This design was run with modified .lib files in place of the original ASAP7 PDK's. Gate delays, capacitances and power were changed (see the excerpt below), so these are not the results of the original ASAP7. The PDK's .lef, .gds and wire RC files are unchanged.

<file path="config.mk">
export PLATFORM = asap7
export DESIGN_NAME = parity_arbiter_ctrl_flat
export DESIGN_NICKNAME = d
export VERILOG_FILES = /design/src/rtl/parity_arbiter_ctrl_pkg.sv /design/src/rtl/parity_arbiter_ctrl_if.sv /design/src/rtl/parity_arbiter_ctrl_core.sv /design/src/rtl/parity_arbiter_ctrl.sv /design/src/flat_wrapper.sv
export SDC_FILE = /design/constraint.sdc
export NUM_CORES = 1
export LEC_CHECK = 0
export BC_NLDM_LIB_FILES = /design/modified/asap7sc7p5t_AO_RVT_FF_nldm_211120.lib /design/modified/asap7sc7p5t_INVBUF_RVT_FF_nldm_220122.lib /design/modified/asap7sc7p5t_OA_RVT_FF_nldm_211120.lib /design/modified/asap7sc7p5t_SIMPLE_RVT_FF_nldm_211120.lib /design/modified/asap7sc7p5t_SEQ_RVT_FF_nldm_220123.lib
export BUFFER_PORTS_ARGS = -buffer_cell BUFx4_ASAP7_75t_R
export CAP_MARGIN = 10
export CORE_ASPECT_RATIO = 1.75
export CORE_MARGIN = 1.2
export CORE_UTILIZATION = 47
export CORNER = BC
export DETAILED_ROUTE_END_ITERATION = 7
export PLACE_DENSITY = 0.86
export SLEW_MARGIN = 15
export SYNTH_ARGS = -nofsm -noshare
export SYNTH_HDL_FRONTEND = slang
export SYNTH_SLANG_ARGS = --single-unit
</file>
<file path="constraint.sdc">
# times in ps, capacitances in fF
create_clock -name clk -period 180 [get_ports clk]
set_input_delay 9 -clock clk [delete_from_list [all_inputs] [get_ports clk]]
set_output_delay 9 -clock clk [all_outputs]
set_load 0.5 [all_outputs]
</file>
<file path="src/rtl/parity_arbiter_ctrl_pkg.sv">
// Shared types, constants and the parity helper for the parity arbiter slice.
package parity_pkg;

  localparam logic SRC_GEN = 1'b0;
  localparam logic SRC_CHK = 1'b1;

  localparam int PARITY_DATA_W = 8;

  typedef enum logic {
    BUF_EMPTY = 1'b0,
    BUF_FULL  = 1'b1
  } buf_state_t;

  // Even parity: the bit that makes the total count of ones even.
  function automatic logic even_parity(input logic [PARITY_DATA_W-1:0] data);
    return ^data;
  endfunction

endpackage

</file>
<file path="src/rtl/parity_arbiter_ctrl_if.sv">
// Request/response bundle between the TX/RX datapaths, the CSR side and the arbiter.
interface parity_arbiter_ctrl_if #(
  parameter int DATA_W    = 8,
  parameter int ERR_CNT_W = 8
);

  logic              gen_valid;
  logic              gen_ready;
  logic [DATA_W-1:0] gen_data;

  logic              chk_valid;
  logic              chk_ready;
  logic [DATA_W-1:0] chk_data;
  logic              chk_parity;

  logic              rsp_valid;
  logic              rsp_ready;
  logic              rsp_src;
  logic [DATA_W-1:0] rsp_data;
  logic              rsp_parity;
  logic              rsp_error;

  logic [ERR_CNT_W-1:0] err_count;
  logic                 err_clr;

  modport master (
    output gen_valid, gen_data,
    output chk_valid, chk_data, chk_parity,
    output rsp_ready, err_clr,
    input  gen_ready, chk_ready,
    input  rsp_valid, rsp_src, rsp_data, rsp_parity, rsp_error,
    input  err_count
  );

  modport slave (
    input  gen_valid, gen_data,
    input  chk_valid, chk_data, chk_parity,
    input  rsp_ready, err_clr,
    output gen_ready, chk_ready,
    output rsp_valid, rsp_src, rsp_data, rsp_parity, rsp_error,
    output err_count
  );

endinterface

</file>
<file path="src/rtl/parity_arbiter_ctrl_core.sv">
// Combinational even-parity engine shared by the generator and checker paths.
module parity_core
  import parity_pkg::*;
#(
  parameter int DATA_W = PARITY_DATA_W
) (
  input  logic [DATA_W-1:0] data,
  input  logic              rx_parity,
  output logic              parity,
  output logic              error
);

  // Parity of the word, and whether the received parity bit disagrees with it.
  always_comb begin
    parity = even_parity(data);
    error  = parity ^ rx_parity;
  end

endmodule

</file>
<file path="src/rtl/parity_arbiter_ctrl.sv">
// Round-robin arbiter sharing one parity core between generator and checker,
// with a single-entry response buffer and a saturating checker-error counter.
module parity_arbiter_ctrl
  import parity_pkg::*;
#(
  parameter int DATA_W    = 8,
  parameter int ERR_CNT_W = 8
) (
  input logic                 clk,
  input logic                 rst_n,
  parity_arbiter_ctrl_if.slave bus
);

  buf_state_t           state_q, state_d;
  logic                 last_grant_q, last_grant_d;
  logic                 rsp_src_q, rsp_src_d;
  logic [DATA_W-1:0]    rsp_data_q, rsp_data_d;
  logic                 rsp_parity_q, rsp_parity_d;
  logic                 rsp_error_q, rsp_error_d;
  logic [ERR_CNT_W-1:0] err_count_q, err_count_d;

  logic              can_accept;
  logic              grant_valid;
  logic              grant_src;
  logic              accept;
  logic [DATA_W-1:0] core_data;
  logic              core_rx_parity;
  logic              core_parity;
  logic              core_error;

  // One core serves whichever source holds the grant.
  parity_core #(.DATA_W(DATA_W)) u_core (
    .data      (core_data),
    .rx_parity (core_rx_parity),
    .parity    (core_parity),
    .error     (core_error)
  );

  // Arbitration, core input mux, buffer next state and counter next value.
  always_comb begin
    state_d        = state_q;
    last_grant_d   = last_grant_q;
    rsp_src_d      = rsp_src_q;
    rsp_data_d     = rsp_data_q;
    rsp_parity_d   = rsp_parity_q;
    rsp_error_d    = rsp_error_q;
    err_count_d    = err_count_q;
    grant_valid    = 1'b0;
    grant_src      = SRC_GEN;

    can_accept = (state_q == BUF_EMPTY) | bus.rsp_ready;

    if (bus.gen_valid && bus.chk_valid) begin
      grant_valid = 1'b1;
      grant_src   = (last_grant_q == SRC_GEN) ? SRC_CHK : SRC_GEN;
    end else if (bus.gen_valid) begin
      grant_valid = 1'b1;
      grant_src   = SRC_GEN;
    end else if (bus.chk_valid) begin
      grant_valid = 1'b1;
      grant_src   = SRC_CHK;
    end

    accept = can_accept & grant_valid;

    core_data      = (grant_src == SRC_CHK) ? bus.chk_data : bus.gen_data;
    core_rx_parity = (grant_src == SRC_CHK) ? bus.chk_parity : 1'b0;

    unique case (state_q)
      BUF_EMPTY: if (accept) state_d = BUF_FULL;
      BUF_FULL: begin
        if (accept)             state_d = BUF_FULL;
        else if (bus.rsp_ready) state_d = BUF_EMPTY;
      end
      default: state_d = BUF_EMPTY;
    endcase

    if (accept) begin
      last_grant_d = grant_src;
      rsp_src_d    = grant_src;
      rsp_data_d   = core_data;
      rsp_parity_d = core_parity;
      rsp_error_d  = (grant_src == SRC_CHK) ? core_error : 1'b0;
    end

    if (bus.err_clr) begin
      err_count_d = '0;
    end else if (accept && (grant_src == SRC_CHK) && core_error &&
                 (err_count_q != {ERR_CNT_W{1'b1}})) begin
      err_count_d = err_count_q + ERR_CNT_W'(1);
    end
  end

  // State and response registers; reset drops any held response.
  always_ff @(posedge clk) begin
    if (!rst_n) begin
      state_q      <= BUF_EMPTY;
      last_grant_q <= SRC_CHK;
      rsp_src_q    <= SRC_GEN;
      rsp_data_q   <= '0;
      rsp_parity_q <= 1'b0;
      rsp_error_q  <= 1'b0;
      err_count_q  <= '0;
    end else begin
      state_q      <= state_d;
      last_grant_q <= last_grant_d;
      rsp_src_q    <= rsp_src_d;
      rsp_data_q   <= rsp_data_d;
      rsp_parity_q <= rsp_parity_d;
      rsp_error_q  <= rsp_error_d;
      err_count_q  <= err_count_d;
    end
  end

  assign bus.gen_ready  = accept & (grant_src == SRC_GEN);
  assign bus.chk_ready  = accept & (grant_src == SRC_CHK);
  assign bus.rsp_valid  = (state_q == BUF_FULL);
  assign bus.rsp_src    = rsp_src_q;
  assign bus.rsp_data   = rsp_data_q;
  assign bus.rsp_parity = rsp_parity_q;
  assign bus.rsp_error  = rsp_error_q;
  assign bus.err_count  = err_count_q;

endmodule

</file>
<file path="src/flat_wrapper.sv">
// flat-port wrapper written by rule: the top's interface ports become plain ports
module parity_arbiter_ctrl_flat import parity_pkg::*;
#(
  parameter int DATA_W    = 8,
  parameter int ERR_CNT_W = 8
)
  (clk, rst_n, bus_gen_valid, bus_gen_data, bus_chk_valid, bus_chk_data, bus_chk_parity, bus_rsp_ready, bus_err_clr, bus_gen_ready, bus_chk_ready, bus_rsp_valid, bus_rsp_src, bus_rsp_data, bus_rsp_parity, bus_rsp_error, bus_err_count);
  parity_arbiter_ctrl_if #(.DATA_W(DATA_W), .ERR_CNT_W(ERR_CNT_W)) bus_i ();
  input logic clk;
  input logic rst_n;
  input wire logic [$bits(bus_i.gen_valid)-1:0] bus_gen_valid;
  input wire logic [$bits(bus_i.gen_data)-1:0] bus_gen_data;
  input wire logic [$bits(bus_i.chk_valid)-1:0] bus_chk_valid;
  input wire logic [$bits(bus_i.chk_data)-1:0] bus_chk_data;
  input wire logic [$bits(bus_i.chk_parity)-1:0] bus_chk_parity;
  input wire logic [$bits(bus_i.rsp_ready)-1:0] bus_rsp_ready;
  input wire logic [$bits(bus_i.err_clr)-1:0] bus_err_clr;
  output wire logic [$bits(bus_i.gen_ready)-1:0] bus_gen_ready;
  output wire logic [$bits(bus_i.chk_ready)-1:0] bus_chk_ready;
  output wire logic [$bits(bus_i.rsp_valid)-1:0] bus_rsp_valid;
  output wire logic [$bits(bus_i.rsp_src)-1:0] bus_rsp_src;
  output wire logic [$bits(bus_i.rsp_data)-1:0] bus_rsp_data;
  output wire logic [$bits(bus_i.rsp_parity)-1:0] bus_rsp_parity;
  output wire logic [$bits(bus_i.rsp_error)-1:0] bus_rsp_error;
  output wire logic [$bits(bus_i.err_count)-1:0] bus_err_count;
  assign bus_i.gen_valid = bus_gen_valid;
  assign bus_i.gen_data = bus_gen_data;
  assign bus_i.chk_valid = bus_chk_valid;
  assign bus_i.chk_data = bus_chk_data;
  assign bus_i.chk_parity = bus_chk_parity;
  assign bus_i.rsp_ready = bus_rsp_ready;
  assign bus_i.err_clr = bus_err_clr;
  assign bus_gen_ready = bus_i.gen_ready;
  assign bus_chk_ready = bus_i.chk_ready;
  assign bus_rsp_valid = bus_i.rsp_valid;
  assign bus_rsp_src = bus_i.rsp_src;
  assign bus_rsp_data = bus_i.rsp_data;
  assign bus_rsp_parity = bus_i.rsp_parity;
  assign bus_rsp_error = bus_i.rsp_error;
  assign bus_err_count = bus_i.err_count;
  parity_arbiter_ctrl #(.DATA_W(DATA_W), .ERR_CNT_W(ERR_CNT_W)) u_core (.clk(clk), .rst_n(rst_n), .bus(bus_i));
endmodule
</file>
<file path="asap7_excerpts/config.mk">
# Excerpt of asap7/config.mk
# A value set with ?= is a default, which the design's own settings replace.
export DONT_USE_CELLS          = *x1p*_ASAP7* *xp*_ASAP7*
export DONT_USE_CELLS          += SDF* ICG*
export IO_PLACER_H             ?= M4
export IO_PLACER_V             ?= M5
export PLACE_DENSITY ?= 0.60
export MIN_ROUTING_LAYER       ?= M2
export MIN_CLK_ROUTING_LAYER   ?= M4
export MAX_ROUTING_LAYER       ?= M7
</file>
<file path="asap7_excerpts/tech.lef">
# Excerpt of asap7/lef/asap7_tech_1x_201209.lef
LAYER M2
  TYPE ROUTING ;
  DIRECTION HORIZONTAL ;
  WIDTH 0.018 ;
  PITCH 0.045 0.036 ;
END M2
LAYER M3
  TYPE ROUTING ;
  DIRECTION VERTICAL ;
  PITCH 0.036 ;
  WIDTH 0.018 ;
END M3
LAYER M4
  TYPE ROUTING ;
  DIRECTION HORIZONTAL ;
  PITCH 0.048 ;
  WIDTH 0.024 ;
END M4
LAYER M5
  TYPE ROUTING ;
  DIRECTION VERTICAL ;
  PITCH 0.048 ;
  WIDTH 0.024 ;
END M5
LAYER M6
  TYPE ROUTING ;
  DIRECTION HORIZONTAL ;
  PITCH 0.064 ;
  WIDTH 0.032 ;
END M6
LAYER M7
  TYPE ROUTING ;
  DIRECTION VERTICAL ;
  PITCH 0.064 ;
  WIDTH 0.032 ;
  TYPE ROUTING ;
  DIRECTION VERTICAL ;
END M7
# Excerpt of asap7/lef/asap7sc7p5t_28_R_1x_220121a.lef
SITE asap7sc7p5t
  CLASS CORE ;
  SIZE 0.054 BY 0.270 ;
END asap7sc7p5t
</file>
<file path="asap7_excerpts/setRC.tcl">
# Excerpt of asap7/setRC.tcl
# Resistance in kohm and capacitance in fF, per um of wire. Final timing uses extracted values instead.
set_layer_rc -layer M2 -resistance 4.62311E-02 -capacitance 1.84542E-01
set_layer_rc -layer M3 -resistance 3.63251E-02 -capacitance 1.53955E-01
set_layer_rc -layer M4 -resistance 2.03083E-02 -capacitance 1.89434E-01
set_layer_rc -layer M5 -resistance 1.93005E-02 -capacitance 1.71593E-01
set_layer_rc -layer M6 -resistance 1.18619E-02 -capacitance 1.76146E-01
set_layer_rc -layer M7 -resistance 1.25311E-02 -capacitance 1.47030E-01
set_wire_rc -signal -resistance 3.23151E-02 -capacitance 1.73323E-01
set_wire_rc -clock -resistance 5.13971E-02 -capacitance 1.44549E-01
</file>
<file path="asap7_excerpts/modified/cells.lib">
/* modified .lib: these are not the original PDK's values */
/* Excerpt of the modified library that the flow read. Cells: for some kinds of gate, the type with
   the most instances after synthesis of the first run. Some cells of the worst setup path after
   layout of the first run are included. Delay tables are given for some arcs of that path, cut to
   the rows and columns near its slews and loads. Where several tables fit an arc's edges, the
   slowest sets its delay; tables that set no delay on this path are left out. The other tables are
   samples, cut to their first index points. Units and nominal conditions, the same in each file,
   are given once. Other cells, attributes and tables are omitted. */
/* /design/modified/asap7sc7p5t_AO_RVT_FF_nldm_211120.lib (modified) */
library (asap7sc7p5t_AO_RVT_FF_nldm_211120) {
  delay_model : table_lookup;
  capacitive_load_unit (1,ff);
  leakage_power_unit : "1pW";
  time_unit : "1ps";
  voltage_unit : "1V";
  nom_voltage : 0.77;
  lu_table_template (delay_template_7x7_x1) {
    variable_1 : input_net_transition;
    variable_2 : total_output_net_capacitance;
  }
  cell (AO21x1_ASAP7_75t_R) {
    area : 0.08748;
    leakage_power () {
      value : 71.3531;
    }
    pin (Y) {
      direction : output;
      function : "(A1 * A2) + (B)";
      max_capacitance : 46.08;
    }
    pin (A1) {
      direction : input;
      capacitance : 0.496006;
      rise_capacitance : 0.496006;
      fall_capacitance : 0.489278;
    }
    pin (A2) {
      direction : input;
      capacitance : 0.507338;
      rise_capacitance : 0.507338;
      fall_capacitance : 0.507201;
    }
    pin (B) {
      direction : input;
      capacitance : 0.50757;
      rise_capacitance : 0.501454;
      fall_capacitance : 0.50757;
    }
  }
  cell (AO32x1_ASAP7_75t_R) {
    area : 0.11664;
    pin (Y) {
      direction : output;
      function : "(A1 * A2 * A3) + (B1 * B2)";
      max_capacitance : 46.08;
      timing () {
        related_pin : "A3";
        timing_sense : positive_unate;
        timing_type : combinational;
        when : "(A1 * A2 * B1 * !B2)";
        cell_fall (delay_template_7x7_x1) {
          index_1 ("10, 20");
          index_2 ("0.72, 1.44, 2.88");
          values ( \
            "23.2157, 25.7162, 29.882", \
            "25.6494, 28.1506, 32.3079" \
          );
        }
      }
    }
    pin (A1) {
      direction : input;
      capacitance : 0.444746;
      rise_capacitance : 0.440826;
      fall_capacitance : 0.444746;
    }
    pin (A2) {
      direction : input;
      capacitance : 0.37579;
      rise_capacitance : 0.37579;
      fall_capacitance : 0.37311;
    }
    pin (A3) {
      direction : input;
      capacitance : 0.413958;
      rise_capacitance : 0.413958;
      fall_capacitance : 0.411066;
    }
    pin (B1) {
      direction : input;
      capacitance : 0.388727;
      rise_capacitance : 0.388127;
      fall_capacitance : 0.388727;
    }
    pin (B2) {
      direction : input;
      capacitance : 0.354471;
      rise_capacitance : 0.354471;
      fall_capacitance : 0.350364;
    }
  }
}
/* /design/modified/asap7sc7p5t_INVBUF_RVT_FF_nldm_220122.lib (modified) */
library (asap7sc7p5t_INVBUF_RVT_FF_nldm_211120) {
  lu_table_template (delay_template_7x7_x1) {
    variable_1 : input_net_transition;
    variable_2 : total_output_net_capacitance;
  }
  cell (BUFx2_ASAP7_75t_R) {
    area : 0.0729;
    leakage_power () {
      value : 66.9735;
    }
    pin (Y) {
      direction : output;
      function : "A";
      max_capacitance : 92.16;
      timing () {
        related_pin : "A";
        timing_sense : positive_unate;
        timing_type : combinational;
        cell_rise (delay_template_7x7_x1) {
          index_1 ("5, 10");
          index_2 ("1.44, 2.88, 5.76");
          values ( \
            "15.7846, 18.6293, 23.6737", \
            "17.6812, 20.5187, 25.5662" \
          );
        }
      }
    }
    pin (A) {
      direction : input;
      capacitance : 0.4097;
      rise_capacitance : 0.4097;
      fall_capacitance : 0.409461;
    }
  }
  cell (INVx1_ASAP7_75t_R) {
    area : 0.04374;
    leakage_power () {
      value : 22.8313;
    }
    pin (Y) {
      direction : output;
      function : "!A";
      max_capacitance : 46.08;
      timing () {
        related_pin : "A";
        timing_sense : negative_unate;
        timing_type : combinational;
        cell_rise (delay_template_7x7_x1) {
          index_1 ("5, 10, 20");
          index_2 ("0.72, 1.44, 2.88");
          values ( \
            "5.09658, 7.03448, 10.8292", \
            "6.54694, 8.68469, 12.4623", \
            "8.59948, 11.4391, 15.9136" \
          );
        }
      }
    }
    pin (A) {
      direction : input;
      capacitance : 0.663205;
      rise_capacitance : 0.663168;
      fall_capacitance : 0.663205;
    }
  }
}
/* /design/modified/asap7sc7p5t_OA_RVT_FF_nldm_211120.lib (modified) */
library (asap7sc7p5t_OA_RVT_FF_nldm_211120) {
  lu_table_template (delay_template_7x7_x1) {
    variable_1 : input_net_transition;
    variable_2 : total_output_net_capacitance;
  }
  cell (OA211x2_ASAP7_75t_R) {
    area : 0.11664;
    leakage_power () {
      value : 84.5999;
    }
    pin (Y) {
      direction : output;
      function : "(A1 * B * C) + (A2 * B * C)";
      max_capacitance : 92.16;
    }
    pin (A1) {
      direction : input;
      capacitance : 0.481638;
      rise_capacitance : 0.477609;
      fall_capacitance : 0.481638;
    }
    pin (A2) {
      direction : input;
      capacitance : 0.507673;
      rise_capacitance : 0.50736;
      fall_capacitance : 0.507673;
    }
    pin (B) {
      direction : input;
      capacitance : 0.388945;
      rise_capacitance : 0.388945;
      fall_capacitance : 0.382959;
    }
    pin (C) {
      direction : input;
      capacitance : 0.398062;
      rise_capacitance : 0.398062;
      fall_capacitance : 0.390836;
    }
  }
  cell (OA21x2_ASAP7_75t_R) {
    area : 0.10206;
    pin (Y) {
      direction : output;
      function : "(A1 * B) + (A2 * B)";
      max_capacitance : 92.16;
      timing () {
        related_pin : "A2";
        timing_sense : positive_unate;
        timing_type : combinational;
        cell_fall (delay_template_7x7_x1) {
          index_1 ("5, 10, 20");
          index_2 ("2.88, 5.76, 11.52");
          values ( \
            "16.6632, 20.2095, 26.4367", \
            "17.8208, 21.3639, 27.594", \
            "20.4109, 23.9459, 30.1542" \
          );
        }
      }
    }
    pin (A1) {
      direction : input;
      capacitance : 0.550338;
      rise_capacitance : 0.543007;
      fall_capacitance : 0.550338;
    }
    pin (A2) {
      direction : input;
      capacitance : 0.577156;
      rise_capacitance : 0.577156;
      fall_capacitance : 0.577095;
    }
    pin (B) {
      direction : input;
      capacitance : 0.566326;
      rise_capacitance : 0.566326;
      fall_capacitance : 0.560034;
    }
  }
}
/* /design/modified/asap7sc7p5t_SIMPLE_RVT_FF_nldm_211120.lib (modified) */
library (asap7sc7p5t_SIMPLE_RVT_FF_nldm_250407) {
  lu_table_template (delay_template_7x7) {
    variable_1 : input_net_transition;
    variable_2 : total_output_net_capacitance;
  }
  power_lut_template (power_template_7x7) {
    variable_1 : input_transition_time;
    variable_2 : total_output_net_capacitance;
  }
  cell (AND2x2_ASAP7_75t_R) {
    area : 0.08748;
    cell_leakage_power : 52.092;
    leakage_power () {
      value : 52.092;
    }
    pin (Y) {
      direction : output;
      function : "(A * B)";
      max_capacitance : 92.16;
      timing () {
        related_pin : "A";
        timing_sense : positive_unate;
        timing_type : combinational;
        cell_rise (delay_template_7x7) {
          index_1 ("5, 10");
          index_2 ("1.44, 2.88");
          values ( \
            "11.7278, 13.736", \
            "12.5106, 14.5169" \
          );
        }
      }
      internal_power () {
        related_pin : "B";
        rise_power (power_template_7x7) {
          index_1 ("5, 10");
          index_2 ("1.44, 2.88");
          values ( \
            "0.56015, 0.578855", \
            "0.55168, 0.56803" \
          );
        }
      }
    }
    pin (A) {
      direction : input;
      capacitance : 0.424145;
      rise_capacitance : 0.424145;
      fall_capacitance : 0.415677;
    }
    pin (B) {
      direction : input;
      capacitance : 0.432758;
      rise_capacitance : 0.432104;
      fall_capacitance : 0.432758;
    }
  }
  cell (NAND2x1_ASAP7_75t_R) {
    area : 0.08748;
    cell_leakage_power : 58.4182;
    leakage_power () {
      value : 58.4182;
    }
    pin (Y) {
      direction : output;
      function : "(!A) + (!B)";
      max_capacitance : 46.08;
      timing () {
        related_pin : "B";
        timing_sense : negative_unate;
        timing_type : combinational;
        cell_rise (delay_template_7x7) {
          index_1 ("10, 20, 40");
          index_2 ("1.44, 2.88");
          values ( \
            "10.4122, 14.5847", \
            "13.482, 18.128", \
            "17.8395, 23.9388" \
          );
        }
      }
    }
    pin (A) {
      direction : input;
      capacitance : 1.14372;
      rise_capacitance : 1.14372;
      fall_capacitance : 1.10803;
    }
    pin (B) {
      direction : input;
      capacitance : 1.14538;
      rise_capacitance : 1.14368;
      fall_capacitance : 1.14538;
    }
  }
  cell (NOR2x1_ASAP7_75t_R) {
    area : 0.08748;
    cell_leakage_power : 29.3587;
    leakage_power () {
      value : 29.3587;
    }
    pin (Y) {
      direction : output;
      function : "(!A * !B)";
      max_capacitance : 46.08;
      timing () {
        related_pin : "B";
        timing_sense : negative_unate;
        timing_type : combinational;
        cell_rise (delay_template_7x7) {
          index_1 ("10, 20");
          index_2 ("0.72, 1.44");
          values ( \
            "9.26194, 11.8819", \
            "11.4896, 14.9971" \
          );
        }
      }
    }
    pin (A) {
      direction : input;
      capacitance : 0.784397;
      rise_capacitance : 0.75798;
      fall_capacitance : 0.784397;
    }
    pin (B) {
      direction : input;
      capacitance : 0.795017;
      rise_capacitance : 0.795017;
      fall_capacitance : 0.793606;
    }
  }
  cell (OR3x1_ASAP7_75t_R) {
    area : 0.08748;
    cell_leakage_power : 45.8682;
    leakage_power () {
      value : 45.8682;
    }
    pin (Y) {
      direction : output;
      function : "(A) + (B) + (C)";
      max_capacitance : 46.08;
    }
    pin (A) {
      direction : input;
      capacitance : 0.673306;
      rise_capacitance : 0.673306;
      fall_capacitance : 0.672041;
    }
    pin (B) {
      direction : input;
      capacitance : 0.631583;
      rise_capacitance : 0.619504;
      fall_capacitance : 0.631583;
    }
    pin (C) {
      direction : input;
      capacitance : 0.665656;
      rise_capacitance : 0.652158;
      fall_capacitance : 0.665656;
    }
  }
  cell (OR5x1_ASAP7_75t_R) {
    area : 0.11664;
    pin (Y) {
      direction : output;
      function : "(A) + (B) + (C) + (D) + (E)";
      max_capacitance : 46.08;
      timing () {
        related_pin : "A";
        timing_sense : positive_unate;
        timing_type : combinational;
        cell_fall (delay_template_7x7) {
          index_1 ("10, 20");
          index_2 ("0.72, 1.44");
          values ( \
            "20.9144, 23.4916", \
            "22.9472, 25.5239" \
          );
        }
      }
    }
    pin (A) {
      direction : input;
      capacitance : 0.58436;
      rise_capacitance : 0.58436;
      fall_capacitance : 0.582399;
    }
    pin (B) {
      direction : input;
      capacitance : 0.538152;
      rise_capacitance : 0.526417;
      fall_capacitance : 0.538152;
    }
    pin (C) {
      direction : input;
      capacitance : 0.536088;
      rise_capacitance : 0.523783;
      fall_capacitance : 0.536088;
    }
    pin (D) {
      direction : input;
      capacitance : 0.536506;
      rise_capacitance : 0.523245;
      fall_capacitance : 0.536506;
    }
    pin (E) {
      direction : input;
      capacitance : 0.578498;
      rise_capacitance : 0.564393;
      fall_capacitance : 0.578498;
    }
  }
  cell (XNOR2x1_ASAP7_75t_R) {
    area : 0.17496;
    cell_leakage_power : 153.365;
    leakage_power () {
      value : 153.365;
    }
    pin (Y) {
      direction : output;
      function : "(A * B) + (!A * !B)";
      max_capacitance : 46.08;
      timing () {
        related_pin : "A";
        timing_sense : non_unate;
        timing_type : combinational;
        cell_rise (delay_template_7x7) {
          index_1 ("5, 10");
          index_2 ("0.72, 1.44");
          values ( \
            "8.67368, 10.9913", \
            "10.5084, 12.7824" \
          );
        }
      }
      internal_power () {
        related_pin : "B";
        rise_power (power_template_7x7) {
          index_1 ("5, 10, 20");
          index_2 ("0.72, 1.44, 2.88");
          values ( \
            "0.533501, 0.535768, 0.538047", \
            "0.526876, 0.530034, 0.532999", \
            "0.52504, 0.526747, 0.528429" \
          );
        }
      }
    }
    pin (A) {
      direction : input;
      capacitance : 1.46266;
      rise_capacitance : 1.42382;
      fall_capacitance : 1.46266;
    }
    pin (B) {
      direction : input;
      capacitance : 1.47834;
      rise_capacitance : 1.46591;
      fall_capacitance : 1.47834;
    }
  }
}
/* /design/modified/asap7sc7p5t_SEQ_RVT_FF_nldm_220123.lib (modified) */
library (asap7sc7p5t_SEQ_RVT_FF_nldm_220123) {
  lu_table_template (delay_template_7x7) {
    variable_1 : input_net_transition;
    variable_2 : total_output_net_capacitance;
  }
  power_lut_template (passive_power_template_7x1) {
    variable_1 : input_transition_time;
  }
  cell (DFFHQNx1_ASAP7_75t_R) {
    area : 0.2916;
    leakage_power () {
      value : 82.8839;
    }
    pin (QN) {
      direction : output;
      function : "IQN";
      max_capacitance : 46.08;
      timing () {
        related_pin : "CLK";
        timing_sense : non_unate;
        timing_type : rising_edge;
        cell_fall (delay_template_7x7) {
          index_1 ("20, 40");
          index_2 ("1.44, 2.88");
          values ( \
            "30.4252, 34.8117", \
            "33.4053, 37.7908" \
          );
        }
      }
    }
    pin (CLK) {
      direction : input;
      capacitance : 0.396728;
      rise_capacitance : 0.393261;
      fall_capacitance : 0.396728;
      internal_power () {
        when : "(!D * !QN)";
        fall_power (passive_power_template_7x1) {
          index_1 ("5, 10, 20");
          values ( \
            "0.510957, 0.506832, 0.503161" \
          );
        }
      }
    }
    pin (D) {
      direction : input;
      capacitance : 0.472226;
      rise_capacitance : 0.472226;
      fall_capacitance : 0.470635;
    }
    ff (IQN,IQNN) {
      clocked_on : "CLK";
      next_state : "!D";
    }
  }
}
</file>
Results with the modified .lib:
Use of the excerpt's cells after synthesis of the first run
instances and area
  library cell      count  area of all instances (um^2)
  AND2x2            25     2.187
  INVx1             25     1.094
  DFFHQNx1          21     6.124
  OA211x2           14     1.633
  OR3x1             14     1.225
  XNOR2x1           10     1.750
  BUFx2             7      0.510
  NOR2x1            5      0.437
  AO21x1            4      0.350
  NAND2x1           4      0.350
  OR5x1             3      0.350
  AO32x1            2      0.233
  OA21x2            1      0.102
  other types (13)  23     2.858
  all cells         158    19.202

Slew, load and delay along the final worst setup path of the first run
With extracted wires. A load is pins plus wire; the timer also models wire resistance, so a delay can differ from the table's value at that load.

start of the path
  kind = reg2reg
  clock arrival at the launching flip-flop = 40.3 ps

arcs
  library cell  timing arc  edges       wire delay to the input (ps)  input transition (ps)  fanout  load (fF)  arc delay (ps)
  DFFHQNx1      CLK->QN     rise->fall  0.0                           29.7                   3       2.85       36.1
  OA21x2        A2->Y       fall->fall  0.2                           19.0                   4       3.93       21.2
  NAND2x1       B->Y        fall->rise  0.5                           12.9                   2       1.58       11.7
  AOI211x1      A1->Y       rise->fall  0.1                           16.4                   3       2.84       22.3
  OR2x2         B->Y        fall->fall  0.1                           35.7                   3       4.05       23.0
  OR5x1         A->Y        fall->fall  0.4                           12.8                   2       1.04       22.6
  AO32x1        A3->Y       fall->fall  0.1                           10.5                   1       1.27       25.2
  NOR2x1        B->Y        fall->rise  0.2                           11.6                   1       1.00       10.7

at the end point
  arrival time = 214.7 ps
  data required time = 214.7 ps
  path slack = 0.0 ps

Results with the modified .lib:
==> out/metrics.yaml, run 1 <==
clk_pin_slew_worst_paths_ps: 30
leakagePower_nw: 14.2
cts_root_buf: "BUFx2"
drv_slew: 0
ff_latch_area_um2: 6.12
wl_per_cell_um: 1.57
stdcell_area_um2: 27.7
power-per-cell-area_nw_per_um2: 13000
ys_seq_area_frac: 0.319
synth_area_leaders: "DFFHQNx1 (32%), AND2x2 (11%), XNOR2x1 (9.1%)"
period_share: 1.00
slew_headroom: 0.874
dpl_cell_area_um2: 26.4
drc: 0
multi_input_area_um2: 11.7
synth.distinct_cells: 26
critical_path_peak_fanout: 4
num_rows: 30
antenna_cells: 0
first_pass_iters: 3
use_m4: 0.0250
start_util: 0.499
avgSynthCellArea_um2: 0.122
rsz0062_at_grt: "yes"
wl_m3_um: 259
track_usage: 0.0683
syn_to_final_growth_pct: 44.3
final_common_cell: "BUFx4"
syn_nets: 181
drv_cap: 0
setup_viol: 0
syn_area_um2: 19.2
use_m3: 0.162
grt_use_m2: 0.109
clk_latency_ps: 41
hold_class: "in -> reg"
drive_gt1_frac: 0.538
worst_setup_path_start_kind: "flip-flop"
h-tree-depth: 1
ios: 45
cts_buffers: 3
ant_nets: 0
grt_max_degree: 17
grt_pass1_wl_um: 700
required_ps: 215
outcome: "finished, final reports clean"
grt_pass1_vias: 1651
drt_iter0_markers: 47
hpwlAfterDp_um: 367
vias: 1519
max_freq_mhz: 5560
ys.flop_type: "DFFHQNx1"
ys_warn_count: 1
final_util: 0.720
design.core.area_um2: 38.5
dp.cells: 271
worst_slew_pin_slew_ps: 40.2
dieWidth_um: 7.23
vdd_ir_drop_max_mv: 4.75
vias_per_cell: 5.41
fin_worst_skew_ps: 3.37
syn-instance-count: 158
clock_path_buffers: 2
portBuffers: 44
place_ws_ps: -22.7
synth_top_area_share: 0.319
cts_num_sinks: 21
top_usage_layer: "M3"
die_area_um2: 78.5
reg2reg_slack_ps: 0.04
n_fill_cell: 200
final_cell_mix: "BUFx4 (44), INVx1 (25), AND2x2 (23)"
die-height_um: 10.9
wl_m2_um: 118
endpoint_kind: "flip-flop"
finalHoldViolations: 0
tritoncts: "built"
route.m4.wl_um: 37
grt_overflow_total: 0
wirelength_um: 440
gp_congestion: 0.509
async_flop_share: 0
setup_slack_ps: 0.0408
cp_data_arrival_time_ps: 215
whs_ps: 2.75
crit_type: "reg -> reg"
layout_min_cycle_time_ps: 180
nNetsFinal: 245
yosys.area.top_type: "DFFHQNx1"
stdcell_count: 281
ys_ff_latch: 21
-- state kept, by name, indices dropped and copies added (netlist names) --
name                   flops
u_core.bus.rsp_error       1
u_core.bus.rsp_data        8
u_core.bus.rsp_parity      1
u_core.bus.rsp_valid       1
u_core.last_grant_q        1
u_core.bus.rsp_src         1
u_core.bus.err_count       8
-- through the flow --
stage          setup TNS, ps  total power [mW]
3_3_place_gp            -126             0.284
2_1_floorplan              0             0.240
5_1_grt                -26.7             0.374
3_5_place_dp            -160             0.287
6_report                   0             0.359
4_1_cts                    0             0.347
-- kinds of logic after synthesis --
family                    share of synthesized area
and+or+nand+nor                               0.278
DFF                                           0.319
AOI/OAI and AO/OA                             0.185
xor gates and xnor gates                      0.128
buffers and inverters                        0.0911
-- cells in the mapped netlist, types with 2 or more instances --
| library cell | number |
|---|---|
| AND2x2 | 25 |
| INVx1 | 25 |
| DFFHQNx1 | 21 |
| OA211x2 | 14 |
| OR3x1 | 14 |
| XNOR2x1 | 10 |
| BUFx2 | 7 |
| NOR2x1 | 5 |
| OAI21x1 | 5 |
| AO21x1 | 4 |
| NAND2x1 | 4 |
| XOR2x1 | 4 |
| OR2x2 | 3 |
| OR5x1 | 3 |
| AO32x1 | 2 |
| AOI21x1 | 2 |
-- power by group --
group | internal [mW] | switching (mW) | total (mW)
Combinational | 0.0823 | 0.0773 | 0.160
Sequential | 0.132 | 0.00403 | 0.136
Clock | 0.0160 | 0.0472 | 0.0631
Total | 0.231 | 0.128 | 0.359
-- per-layer routing --
metal / vias to the layer above / share of wire
M2: 781 / 0.27
M4: 30 / 0.084
M6: 0 / 0
M7: - / 0
M3: 85 / 0.59
M5: 0 / 0.055
M1: 623 / -
-- repair_timing --
item | in CTS | in global routing
gates cloned | 0 | 1
setup buffers | 0 | 4
pin swaps | 0 | 15
hold buffers | 1 | 0
resized for setup | 1 | 8
endpoints found under the setup margin | 1 | 9
hold endpoints to repair | 2 | 0
-- path summary, 6_finish.rpt --
path                                               from                      end  cells past startpoint
worst min register to register  u_core.bus.err_count[7]  u_core.bus.err_count[7]                      1
worst max register to register      u_core.last_grant_q  u_core.bus.err_count[4]                      7
worst min-delay path                      bus_gen_valid     u_core.bus.rsp_valid                      3
worst max-delay path                u_core.last_grant_q  u_core.bus.err_count[4]                      7
-- layout make-up --
cell class	instances	area share
timing repair buffer	66	0.241
inverter	26	0.0416
clock inverter	1	0.00211
tap	60	0.0632
multi-input combinational	104	0.424
clock buffer	3	0.00789
sequential	21	0.221
-- critical path, stage by stage (launching register included) --
cell and delay, ps:
DFFHQNx1 36, OA21x2 21, NAND2x1 12, AOI211x1 22, OR2x2 23, OR5x1 23, AO32x1 25, NOR2x1 11
Power figures use the tool's default switching activity.
==> run 2, diff against run 1 <==
--- a/config.mk
+++ b/config.mk
@@ -17,4 +17,6 @@
 export SLEW_MARGIN = 15
 export SYNTH_ARGS = -nofsm -noshare
 export SYNTH_HDL_FRONTEND = slang
+export SYNTH_HIERARCHICAL = 1
+export SYNTH_MINIMUM_KEEP_SIZE = 0
 export SYNTH_SLANG_ARGS = --single-unit
Results with the modified .lib:
==> run 2 against run 1 <==
  * The run now ends with setup timing unresolved
  * Design area down 8.9%
  * Die area down 2.4%
  * Utilization down 5.6 points
  * Maximum frequency down 34%
  * Setup slack worse by 93 ps
  * Sequential power up 7%
  * Critical path depth up 4
==> out/metrics.yaml, run 2 <==
outcome: "finished with violations"
violations: "setup timing"
syn-instance-count: 149
power-per-cell-area_nw_per_um2: 13900
p_switching_mw: 0.124
worstReg2RegStart: "u_core/last_grant_q"
fin_tns_setup_ps: -794
synthMostInstantiatedCell: "INVx1"
critical_path_peak_fanout: 10
vias: 1485
ys_ff_latch: 21
synth-simple-area-share: 0.192
drt_iter0_markers: 54
ant_nets: 0
multi_input_area_um2: 10.2
max_freq_mhz: 3660
vias_per_cell: 5.71
clk_latency_ps: 40
n_fill_cell: 202
vdd_ir_drop_max_mv: 4.89
avgSynthCellArea_um2: 0.125
ios: 45
tritoncts: "built"
stdcell_area_um2: 25.2
h-tree-depth: 1
num_rows: 30
clkPwrFrac: 0.182
rsz0062_at_grt: "yes"
track_usage: 0.0616
seq_power_share: 0.419
syn_to_final_growth_pct: 36.0
ys_seq_area_frac: 0.330
die-height_um: 10.7
syn_area_um2: 18.6
reg2reg_slack_ps: -93
slew_headroom: 0.823
async_flop_share: 0
grt_use_m2: 0.106
p_comb_frac: 0.400
first_pass_iters: 4
layout_min_cycle_time_ps: 273
p_int_mw: 0.226
dieWidth_um: 7.15
yosys.area.top_type: "DFFHQNx1"
fin_worst_skew_ps: 3.32
start_util: 0.488
dpl_cell_area_um2: 24.8
p_sw_frac: 0.355
r2r_end: "u_core/bus.err_count[2]"
synth_compound_area_frac: 0.285
cp_data_arrival_time_ps: 308
whs_ps: 8.33
worst_slew_pin_slew_ps: 56.7
synth_area_leaders: "DFFHQNx1 (33%), OA211x2 (12%), AO21x1 (6.6%)"
top_usage_layer: "M3"
setup_slack_ps: -93.4
cts_buffers: 3
ys_warn_count: 34
use_m4: 0.0205
crit_type: "reg -> reg"
final_common_cell: "BUFx4"
clock_path_buffers: 2
use_m3: 0.141
reg2reg_depth: 11
leakagePower_nw: 11.4
design.core.area_um2: 38.1
setup_viol: 10
drive_gt1_frac: 0.510
synth_top_area_share: 0.330
cp-startpoint: "u_core/last_grant_q"
final_cell_mix: "BUFx4 (44), INVx1 (24), DFFHQNx1 (20)"
nNetsFinal: 224
syn_nets: 172
drc: 0
clk_pin_slew_worst_paths_ps: 29
required_ps: 215
synth.distinct_cells: 32
gp_congestion: 0.514
crit_end: "u_core/bus.err_count[2]"
synthTopCellsByCount: "INVx1 (24), DFFHQNx1 (21), OA211x2 (19)"
die_area_um2: 76.6
cts_root_buf: "BUFx2"
drv_slew: 0
antenna_cells: 0
ys.flop_type: "DFFHQNx1"
hpwlAfterDp_um: 333
synth_xor_area_frac: 0.0723
wl_per_cell_um: 1.47
endpoint_kind: "flip-flop"
synth_comb_area_leader: "compound AO/OA/AOI/OAI gates"
finalHoldViolations: 0
cts_num_sinks: 21
worst_setup_path_start_kind: "flip-flop"
grt_max_degree: 17
ff_latch_area_um2: 6.14
grt_pass1_vias: 1431
drv_cap: 0
wirelength_um: 382
grt_pass1_wl_um: 609
hold_class: "in -> reg"
portBuffers: 44
grt_overflow_total: 0
period_share: 1.52
synth_fa_ha_area_frac: 0
[run 2: cell count changes in the layout (fill, tap and decap cells not counted), sizes merged, moves of 3 or more]
| cell | before | now |
|---|---|---|
| XNOR2 | 11 | 6 |
| AO21 | 4 | 15 |
| BUF | 69 | 60 |
| AND3 | 2 | 6 |
| OA211 | 14 | 19 |
| OR3 | 15 | 3 |
| AND5 | 0 | 3 |
| AND2 | 25 | 5 |
| OR4 | 1 | 4 |
| NAND2 | 4 | 10 |
[run 2: worst min path at each step]
| stage | from | endpoint | depth (start not counted) |
|---|---|---|---|
| floorplan | bus_rsp_ready | u_core/bus.rsp_valid | 2 |
| global placement | u_core/bus.err_count[3] | u_core/bus.err_count[3] | 2 |
| detailed placement | u_core/bus.err_count[5] | u_core/bus.err_count[5] | 1 |
| CTS | bus_err_clr | u_core/bus.err_count[2] | 4 |
| global route | bus_err_clr | u_core/bus.err_count[2] | 4 |
| finish | bus_err_clr | u_core/bus.err_count[2] | 4 |
[run 2: kinds of logic after synthesis]
family | count (synthesis)
DFF | 21
AOI/OAI and AO/OA | 46
buffers and inverters | 36
xor gates and xnor gates | 8
and+or+nand+nor | 38
[run 2: power by group through the flow]
stage	clock (mW)	sequential, mW	combinational, mW
2_1_floorplan	0	0.147	0.103
3_3_place_gp	0	0.151	0.137
3_5_place_dp	0	0.151	0.140
4_1_cts	0.0647	0.146	0.141
5_1_grt	0.0695	0.147	0.147
6_report	0.0635	0.146	0.140
[run 2: stage by stage]
step,util,cells,power (mW),worst slack [ps]
after floorplan,-,149,0.250,-85.5
after global placement,0.651,254,0.288,-92.5
after detailed placement,0.651,254,0.291,-97.8
after CTS,0.663,260,0.352,-92.7
after global routing,0.663,260,0.364,-99.2
final,0.663,260,0.350,-93.4
[run 2: critical path: stages, from the launching register on]
cell and delay [ps]:
DFFHQNx2 45, INVx5 6, AO21x2 22, AO21x1 21, XOR2x2 31, XNOR2x1 20, XNOR2x1 23, XOR2x1 23
OAI21x1 11, AOI211x1 28, AND5x1 28, AO21x1 12
[run 2: metal layers]
layer	share of wire	up-vias	wire length (um)
M5	0.073	0	28
M6	0	0	0
M2	0.31	756	117
M4	0.079	32	30
M3	0.54	90	206
M7	0	-	0
M1	-	607	-
[run 2: timing repair]
action / CTS / global route
gates resized for setup: 1 / 0
hold endpoints to repair: 3 / 0
hold buffers: 2 / 0
setup buffers: 0 / 0
pin swaps: 1 / 2
setup endpoints to repair: 10 / 10
[run 2: cell type report]
| class | instances | share of cell area |
|---|---|---|
| well taps | 60 | 0.0693 |
| repair buffers | 57 | 0.224 |
| multi-input cells | 92 | 0.404 |
| flip-flops and latches | 21 | 0.243 |
| clock inverters | 1 | 0.00289 |
| clock buffers | 3 | 0.00867 |
| inverters | 26 | 0.0479 |
==> run 3, diff against run 2 <==
--- a/config.mk
+++ b/config.mk
@@ -10,10 +10,11 @@
 export CAP_MARGIN = 10
 export CORE_ASPECT_RATIO = 1.75
 export CORE_MARGIN = 1.2
-export CORE_UTILIZATION = 47
+export CORE_UTILIZATION = 56
 export CORNER = BC
 export DETAILED_ROUTE_END_ITERATION = 7
-export PLACE_DENSITY = 0.86
+export PLACE_DENSITY = 0.95
+export REMOVE_ABC_BUFFERS = 1
 export SLEW_MARGIN = 15
 export SYNTH_ARGS = -nofsm -noshare
 export SYNTH_HDL_FRONTEND = slang
==> constraint.sdc (replaced) <==
# times in ps, capacitances in fF
create_clock -name clk -period 330 [get_ports clk]
set_input_delay 16.5 -clock clk [delete_from_list [all_inputs] [get_ports clk]]
set_output_delay 16.5 -clock clk [all_outputs]
set_load 0.5 [all_outputs]
Results with the modified .lib:
==> run 3 against run 2 <==
  * The run now ends clean
  * Critical path type unchanged
  * Combinational power is 49% lower
  * Wire length decreased by 1.0%
  * Critical endpoint is now u_core/bus.err_count[5]
  * Sequential power fell by 45%
  * Utilization increased by 10 points
  * Design area fell by 5.4%
  * Global-route usage increased by 0.97 points
  * Setup slack improved by 140 ps
  * Die area decreased by 12%
  * Non-clock buffer count fell by 13
  * Clock power fell by 47%
  * Count of clock-buffer cells in the layout rose by 1
==> out/metrics.yaml, run 3 (same netlist as run 2, synthesis figures left out) <==
portBuffers: 44
antenna_cells: 0
postCtsSetupBuffers: 0
drt_iter0_markers: 44
ant_nets: 0
drive_gt1_frac: 0.471
grt_max_degree: 23
die-height_um: 10.0
fin_tns_setup_ps: 0
first_pass_iters: 3
final_cell_mix: "BUFx4 (44), INVx1 (24), DFFHQNx1 (21)"
gp_congestion: 0.515
p_switching_mw: 0.0651
finalHoldViolations: 0
n_fill_cell: 175
cts_buffers: 3
seq_power_share: 0.430
power-per-cell-area_nw_per_um2: 7780
clkPwrFrac: 0.182
vias_per_cell: 5.91
clk_latency_ps: 39
cts_root_buf: "BUFx2"
worst_slew_pin_slew_ps: 109
r2r_end: "u_core/bus.err_count[5]"
tritoncts: "built"
leakagePower_nw: 10.7
vias: 1425
hpwlAfterDp_um: 313
worstReg2RegStart: "u_core/last_grant_q"
cp.depth: 11
drv_cap: 0
slowest_delay_ps: 48
worst_setup_path_start_kind: "flip-flop"
grt_overflow_total: 0
wirelength_um: 378
endpoint_kind: "flip-flop"
critical_path_peak_fanout: 10
nNetsFinal: 211
reg2reg_depth: 11
num_rows: 27
clock_path_buffers: 2
rsz0062_at_grt: "no"
vdd_ir_drop_max_mv: 2.91
reg2reg_slack_ps: 45
drv_slew: 0
die_area_um2: 67.6
hold_buffers: 0
crit_end: "u_core/bus.err_count[5]"
slew_headroom: 0.659
period_share: 0.864
p_comb_frac: 0.387
cp-startpoint: "u_core/last_grant_q"
postCtsResizedCells: 0
crit_chain: "INVx5 > AO21x2 > AO21x1 > XNOR2x2 > XNOR2x1 > XNOR2x1 > XOR2x1 > OAI21x1 > AOI211x1 > OA211x2 > AOI211x1"
layout_min_cycle_time_ps: 285
max_freq_mhz: 3510
final_common_cell: "BUFx4"
dieWidth_um: 6.75
required_ps: 361
syn_to_final_growth_pct: 28.7
fin_worst_skew_ps: 2.56
drc: 0
crit_type: "reg -> reg"
cts_num_sinks: 21
cpLargestDelayFamily: "compound AO/OA/AOI/OAI gates"
crit_slowest_cell: "DFFHQNx1"
h-tree-depth: 1
critPathBufInv: 1
outcome: "finished, final reports clean"
setup_viol: 0
grt_pass1_vias: 1487
hold_class: "in -> reg"
start_util: 0.597
ios: 45
wl_per_cell_um: 1.57
clk_pin_slew_worst_paths_ps: 27
p_int_mw: 0.121
cp_data_arrival_time_ps: 316
track_usage: 0.0713
grt_pass1_wl_um: 613
fin_total_pwr_mw: 0.186
design.core.area_um2: 31.1
p_sw_frac: 0.350
[run 3: cell count changes in the layout (fill, tap and decap cells not counted)]
cell	change
INVx3	-1
DFFHQNx2	-1
BUFx3	-10
DFFHQNx1	+1
BUFx6f	-1
BUFx2	-1
[run 3: worst min-delay path by stage]
stage / cells after the start / startpoint / slack, ps / to
floorplan: 1 / rst_n / 17 / u_core/bus.rsp_src
global placement: 2 / u_core/bus.err_count[3] / 36 / u_core/bus.err_count[3]
detailed placement: 2 / u_core/bus.err_count[3] / 36 / u_core/bus.err_count[3]
CTS: 3 / bus_rsp_ready / 6 / u_core/bus.rsp_valid
global route: 3 / bus_rsp_ready / 5 / u_core/bus.rsp_valid
finish: 3 / bus_rsp_ready / 6 / u_core/bus.rsp_valid
[run 3: layout make-up]
class	instances	area, um^2	area share
clock buffers	4	0.292	0.0122
well taps	54	1.57	0.0659
repair buffers	44	4.49	0.188
inverters	26	1.21	0.0507
flip-flops and latches	21	6.12	0.256
multi-input cells	92	10.2	0.427
[run 3: per-stage QoR]
stage                     std cells  hold WS (ps)   util  area [um^2]  worst slack [ps]
after global placement          237          36.0  0.759         23.6              49.9
after detailed placement        237          36.2  0.759         23.6              43.8
after floorplan                 139          17.4      -         17.5              61.4
after global routing            241          5.44  0.768         23.9              35.2
final                           241          6.45  0.768         23.9              45.0
after CTS                       241          6.01  0.768         23.9              45.5
[run 3: power by group through the flow]
stage	clock (mW)	combinational, mW	sequential [mW]
finish	0.0339	0.0719	0.0799
detailed placement	0	0.0721	0.0825
floorplan	0	0.0502	0.0818
CTS	0.0341	0.0723	0.0799
global placement	0	0.0705	0.0824
global route	0.0367	0.0760	0.0804
[run 3: routing by layer]
layer	part of all wire	vias to the layer above	track usage	wire (um)
M7	0	-	0	0
M3	0.54	86	0.154	203
M6	0	0	0	0
M1	-	580	-	-
M5	0.053	0	0.0304	20
M4	0.11	26	0.0311	40
M2	0.30	733	0.129	113
[run 3: worst reg2reg max path: stages, from the launching register on]
cell	delay (ps)
DFFHQNx1	48
INVx5	11
AO21x2	22
AO21x1	20
XNOR2x2	33
XNOR2x1	20
XNOR2x1	23
XOR2x1	25
OAI21x1	8
AOI211x1	21
OA211x2	37
AOI211x1	10
